$ cat config.mk
export PLATFORM = ihp-sg13g2
export DESIGN_NAME = mmio_timer
export DESIGN_NICKNAME = d
export VERILOG_FILES = /design/src/rtl/mmio_timer_pkg.sv /design/src/rtl/mmio_timer_tick.sv /design/src/rtl/mmio_timer.sv
export SDC_FILE = /design/constraint.sdc
export NUM_CORES = 1
export LEC_CHECK = 0
export ABC_AREA = 1
export BUFFER_PORTS_ARGS = -buffer_cell sg13g2_buf_2
export CORE_MARGIN = 20
export CORE_UTILIZATION = 40
export DETAILED_ROUTE_END_ITERATION = 8
export GPL_TIMING_DRIVEN = 0
export SYNTH_ARGS = -nofsm -noshare
export SYNTH_HDL_FRONTEND = slang
export SYNTH_SLANG_ARGS = --single-unit
$ cat constraint.sdc
create_clock -name clk -period 6.6 [get_ports clk]
set_clock_uncertainty 0.15 [all_clocks]
set_input_delay 1.32 -clock clk [delete_from_list [all_inputs] [get_ports clk]]
set_output_delay 1.32 -clock clk [all_outputs]
set_load 0.02 [all_outputs]
$ cat src/rtl/mmio_timer_pkg.sv
// Shared definitions for the memory-mapped timer: register offsets, CTRL/STATUS
// bit positions and the FSM state encoding.
package mmio_timer_pkg;

  localparam logic [2:0] OFF_CTRL     = 3'd0;
  localparam logic [2:0] OFF_PRESCALE = 3'd1;
  localparam logic [2:0] OFF_COMPARE  = 3'd2;
  localparam logic [2:0] OFF_COUNT    = 3'd3;
  localparam logic [2:0] OFF_STATUS   = 3'd4;

  localparam int CTRL_EN      = 0;
  localparam int CTRL_ONESHOT = 1;
  localparam int CTRL_IRQ_EN  = 2;

  localparam int STAT_MATCH   = 0;
  localparam int STAT_RUNNING = 1;

  // Field order mirrors the CTRL bit positions so a 3-bit slice casts directly.
  typedef struct packed {
    logic irq_en;
    logic oneshot;
    logic en;
  } ctrl_t;

  typedef enum logic [1:0] {
    ST_IDLE = 2'd0,
    ST_RUN  = 2'd1,
    ST_DONE = 2'd2
  } state_t;

endpackage

$ cat src/rtl/mmio_timer_tick.sv
// Prescaler for the timer: counts 0..prescale while running and emits a
// one-cycle tick on the wrap, giving a tick period of prescale+1 cycles.
module tick_gen #(
  parameter int PRESCALE_W = 16
) (
  input  logic                  clk,
  input  logic                  rst,
  input  logic                  clear,
  input  logic                  run,
  input  logic [PRESCALE_W-1:0] prescale,
  output logic                  tick
);

  logic [PRESCALE_W-1:0] cnt_q;

  // ">=" rather than "==" so a PRESCALE lowered below the current count wraps
  // on the very next cycle instead of running all the way around.
  assign tick = run & (cnt_q >= prescale);

  // NOTE: sequential state uses non-blocking assignments so every register
  // samples the pre-edge values of the others, independent of block order.
  always_ff @(posedge clk or posedge rst) begin
    if (rst) begin
      cnt_q <= '0;
    end else if (clear || tick) begin
      cnt_q <= '0;
    end else if (run) begin
      cnt_q <= cnt_q + PRESCALE_W'(1);
    end
  end

endmodule

$ cat src/rtl/mmio_timer.sv
// Memory-mapped 32-bit timer: bus decode, register file, IDLE/RUN/DONE FSM and
// same-cycle read mux. Compare match sets STATUS.MATCH and drives irq.
module mmio_timer
  import mmio_timer_pkg::*;
#(
  parameter logic [31:0] BASE       = 32'h0000_1000,
  parameter int          PRESCALE_W = 16
) (
  input  logic        clk,
  input  logic        rst,
  input  logic [31:0] addr,
  input  logic        cs,
  input  logic        wr_rd,
  input  logic [31:0] data_bus_write,
  output logic [31:0] data_bus_read,
  output logic        irq
);

  logic                  sel;
  logic [2:0]            off;
  logic                  wr_en;
  logic                  rd_en;
  logic                  wr_ctrl;
  logic                  wr_prescale;
  logic                  wr_compare;
  logic                  wr_count;
  logic                  wr_status;
  logic                  unused_addr;

  ctrl_t                 ctrl_q;
  logic [PRESCALE_W-1:0] prescale_q;
  logic [31:0]           compare_q;
  logic [31:0]           count_q;
  logic                  match_q;

  state_t                state_q;
  state_t                state_d;
  logic                  running;
  logic                  tick;
  logic                  match_hit;
  logic                  start;
  logic [31:0]           rdata;

  assign sel         = cs & (addr[31:5] == BASE[31:5]);
  assign off         = addr[4:2];
  assign unused_addr = ^addr[1:0];
  assign wr_en       = sel & wr_rd;
  assign rd_en       = sel & ~wr_rd;

  assign wr_ctrl     = wr_en & (off == OFF_CTRL);
  assign wr_prescale = wr_en & (off == OFF_PRESCALE);
  assign wr_compare  = wr_en & (off == OFF_COMPARE);
  assign wr_count    = wr_en & (off == OFF_COUNT);
  assign wr_status   = wr_en & (off == OFF_STATUS);

  assign start     = wr_ctrl & data_bus_write[CTRL_EN];
  assign match_hit = tick & (count_q == compare_q);

  tick_gen #(.PRESCALE_W(PRESCALE_W)) u_tick (
    .clk      (clk),
    .rst      (rst),
    .clear    (start),
    .run      (running),
    .prescale (prescale_q),
    .tick     (tick)
  );

  always_ff @(posedge clk or posedge rst) begin
    if (rst) begin
      state_q <= ST_IDLE;
    end else begin
      state_q <= state_d;
    end
  end

  // A CTRL write always decides the next state, even against a one-shot match.
  always_comb begin
    state_d = state_q;
    if (wr_ctrl) begin
      state_d = data_bus_write[CTRL_EN] ? ST_RUN : ST_IDLE;
    end else if (match_hit && ctrl_q.oneshot) begin
      state_d = ST_DONE;
    end
  end

  always_comb begin
    running = (state_q == ST_RUN);
  end

  always_ff @(posedge clk or posedge rst) begin
    if (rst) begin
      ctrl_q     <= '0;
      prescale_q <= '0;
      compare_q  <= '0;
      match_q    <= 1'b0;
    end else begin
      if (wr_ctrl) begin
        ctrl_q <= ctrl_t'(data_bus_write[2:0]);
      end else if (match_hit && ctrl_q.oneshot) begin
        ctrl_q.en <= 1'b0;
      end
      if (wr_prescale) begin
        prescale_q <= data_bus_write[PRESCALE_W-1:0];
      end
      if (wr_compare) begin
        compare_q <= data_bus_write;
      end
      // Hardware set beats a W1C landing in the same cycle.
      if (match_hit) begin
        match_q <= 1'b1;
      end else if (wr_status && data_bus_write[STAT_MATCH]) begin
        match_q <= 1'b0;
      end
    end
  end

  // Priority: CPU COUNT write, then CTRL write (clears only when restarting
  // from DONE, otherwise holds), then the tick-driven update.
  always_ff @(posedge clk or posedge rst) begin
    if (rst) begin
      count_q <= '0;
    end else if (wr_count) begin
      count_q <= data_bus_write;
    end else if (wr_ctrl) begin
      if (start && state_q == ST_DONE) begin
        count_q <= '0;
      end
    end else if (tick) begin
      if (!match_hit) begin
        count_q <= count_q + 32'd1;
      end else if (!ctrl_q.oneshot) begin
        count_q <= '0;
      end
    end
  end

  // NOTE: rdata gets a default before the case so no path leaves it
  // unassigned, which would otherwise infer a latch.
  always_comb begin
    rdata = '0;
    case (off)
      OFF_CTRL:     rdata = {29'd0, ctrl_q};
      OFF_PRESCALE: rdata = 32'(prescale_q);
      OFF_COMPARE:  rdata = compare_q;
      OFF_COUNT:    rdata = count_q;
      OFF_STATUS:   rdata = {30'd0, running, match_q};
      default:      rdata = '0;
    endcase
  end

  assign data_bus_read = rd_en ? rdata : 32'd0;
  assign irq           = match_q & ctrl_q.irq_en;

endmodule

==> flow_metrics.env <==
export IMPL_internal_power_mw=1.21
export IMPL_nets=1047
export IMPL_drive_gt1_share_pct=14.2
export IMPL_clockPowerShare_pct=39.2
export IMPL_clk_path_buf_depth=2
export IMPL_grt_max_degree=17
export IMPL_cts_setup_buffers=0
export IMPL_drv_fanout=1
export IMPL_drt_metal2_wl_um=14200
export IMPL_dieArea_mm2=0.0431
export IMPL_final_antenna_net_count=0
export IMPL_cts_tree="done"
export IMPL_htreeDepth=4
export IMPL_sw_frac_of_total_pct=15.1
export IMPL_crit_buf_inv=5
export IMPL_gp_congestion=0.537
export IMPL_worstMarginPinSlew_ns=0.560
export IMPL_min_path_cells=2
export IMPL_ir_drop_mv=4.31
export IMPL_totalWireLength_um=29800
export IMPL_worstHoldStart="prescale_q[0]"
export IMPL_setup_slack_ns=2.24
export IMPL_crit_slowest_cell="nor4_1"
export IMPL_start_util_pct=41.3
export IMPL_finalSetupViolations=0
export IMPL_reg2reg_depth=15
export IMPL_cts_buffers=17
export IMPL_area_delta_synth_final_pct=18.2
export IMPL_grt_util_all_layers_pct=9.35
export IMPL_slew_headroom_pct=77.7
export IMPL_r2r_slack_ns=3.49
export IMPL_first_pass_iters=5
export IMPL_synth_warnings=1
export IMPL_synth_cells=814
export IMPL_vias_per_cell=6.28
export IMPL_yosys_area_top_type_share_pct=44.0
export IMPL_cp_slowest_stage_delay_ns=0.22
export IMPL_violations="fanout limit"
export IMPL_maxCapViolations=0
export IMPL_cts_hold_repair_buffers=0
export IMPL_criticalPathCategory="primary input to primary output"
export IMPL_fin_setup_tns_ns=0
export IMPL_drc_errors=0
export IMPL_cts_root_buf="buf_8"
export IMPL_via_count=6207
export IMPL_switching_power_mw=0.214
export IMPL_min_period_ns=4.36
export IMPL_antenna_found_initial=0
export IMPL_p_comb_share_pct=2.8
export IMPL_r2r_start="count_q[2]"
export IMPL_start_kind="primary input"
export IMPL_yosys_register_bits=101
export IMPL_instances_no_fill=988
export IMPL_die_w_um=208
export IMPL_grt_pass1_wl_um=44600
export IMPL_fin_util_pct=48.8
export IMPL_clk_pin_slew_ns=0.03
export IMPL_synth_area_mm2=0.0112
export IMPL_critical_path_required_ns=5.13
export IMPL_place_inst=960
export IMPL_clock_latency_ns=0.30
export IMPL_num_io_pins=101
export IMPL_min_path_type="flip-flop to flip-flop"
export IMPL_end_kind="primary output"
export IMPL_taps=0
export IMPL_rsz0062_at_grt="no"
export IMPL_dp_hpwl_um=24400
export IMPL_rows=43
export IMPL_diodes=0
export IMPL_r2r_end="count_q[30]"
export IMPL_fmax_mhz=230
export IMPL_place_ws_ns=2.19
export IMPL_cts_resized_gates=0
export IMPL_wl_per_cell_um=30.2
export IMPL_core_mm2=0.0272
export IMPL_crit_path_frequent_cell="buf_1"
export IMPL_period_share_pct=66.0
export IMPL_powerDensity_mw_per_mm2=107
export IMPL_die_h_um=208
export IMPL_hold_end="prescale_q[0]"
export IMPL_critical_path_cell_chain="buf_2 > nor4_1 > nand4_1 > nor4_1 > nand2b_1 > buf_1 > buf_1 > buf_1 > nor2b_1 > buf_2"
export IMPL_leakagePower_nw=934
export IMPL_cts_sinks=101
export IMPL_cp_max_fo=8
export IMPL_finalHoldViolations=0
export IMPL_synthDistinctLibCells=31
export IMPL_seq_power_share_pct=58.0
export IMPL_status="finished with violations"
export IMPL_crit_family="simple AND/OR/NAND/NOR gates"
export IMPL_portBuffers=97
export IMPL_synth_avg_cell_area_um2=13.8
export IMPL_synthFlopType="dfrbpq_1"
export IMPL_yosys_top_cells_count="nand2_1, inv_1, dfrbpq_1"
export IMPL_yosysTopAreaCell="dfrbpq_1"
export IMPL_grt_pass1_vias=6268
export IMPL_drt_first_iter_violations=302
export IMPL_arrival_ns=2.89
export IMPL_grt_ovfl_total=0
export IMPL_synth_nets=882
export IMPL_synth_most_common_cell="nand2_1"
export IMPL_wl_metal4_um=1230
export IMPL_yosysSeqAreaShare_pct=44.0
export IMPL_drv_slew=0
export IMPL_wl_metal3_um=14100
export IMPL_synth_area_leaders="dfrbpq_1, nand2_1, a22oi_1"
layout by cell type, fill, tap and decap left out:
master    instances
dfrbpq_1        101
nor2_1           83
nor3_1           25
inv_1           121
mux2_1            9
or4_1             3
buf_4             1
nand4_1          11
o21ai_1          66
xnor2_1          15
buf_8             8
nor2b_1          13
xor2_1           18
nand3_1          25
inv_2             1
buf_16           17
and2_1            2
nor3_2            5
nand2_2           7
buf_1            81
nand2b_1          8
a21o_1            2
a221oi_1          2
buf_2            99
or2_1             1
nor2b_2           2
a22oi_1          74
a21oi_1          40
nand2_1         132
nand3b_1          1
nor4_1           15
power groups by stage:
stage / clock (mW) / combinational [mW] / sequential (mW)
global placement: 0 / 0.0348 / 0.838
floorplan: 0 / 0.0133 / 0.836
global route: 0.584 / 0.0428 / 0.824
CTS: 0.563 / 0.0392 / 0.825
detailed placement: 0 / 0.0391 / 0.833
finish: 0.557 / 0.0395 / 0.825
area by class of cell:
cell class / instances / area [um2]
buffer: 43 / 475
clock buffer: 17 / 749
clock inverter: 11 / 59.9
fill: 1647 / 13900
inverter: 111 / 606
multi-input combinational: 559 / 5220
sequential: 101 / 4950
timing repair buffer: 146 / 1240
metrics by stage:
stage / total power, mW / area (um2) / hold slack [ns]
CTS: 1.43 / 13300 / 0.154
floorplan: 0.849 / 11200 / 0.127
finish: 1.42 / 13300 / 0.158
global route: 1.45 / 13300 / 0.170
detailed placement: 0.872 / 12500 / 0.145
global placement: 0.872 / 12100 / 0.141
flip-flops by register name, summed over array words and instances (netlist names):
signal,count
match_q,1
prescale_q,16
u_tick.cnt_q,16
ctrl_q,2
count_q,32
compare_q,32
state_q,2
metal layers:
metal,up-vias,track usage [%],part of all wire (%)
Metal1,3129,-,-
Metal2,2849,21.3,48
Metal3,215,16.2,47
Metal4,14,0.114,4.1
Metal5,-,0.262,0.94
tightest hold or removal path, stage by stage, from the launching register on:
cell	delay (ns)
dfrbpq_1	0.19
nand2_1	0.05
o21ai_1	0.04
worst max-delay path by stage:
stage | start | to | slack [ns] | cells past startpoint
after floorplan | addr[28] | data_bus_read[10] | 2.85 | 7
after global placement | cs | data_bus_read[14] | 2.30 | 10
after detailed placement | addr[28] | data_bus_read[14] | 2.19 | 10
after CTS | addr[28] | data_bus_read[14] | 2.19 | 10
after global routing | addr[28] | data_bus_read[14] | 2.03 | 10
final | addr[28] | data_bus_read[14] | 2.24 | 10
kinds of logic after synthesis:
logic type             after synthesis  share of synthesized area (%)
AO/OA/AOI/OAI                      184                           16.2
XOR/XNOR                            33                           4.26
buffers and inverters              154                           9.62
AND/OR/NAND/NOR                    333                           24.5
multiplexers                         9                           1.45
flip-flops                         101                           44.0
(Power assumes the default switching activity.)
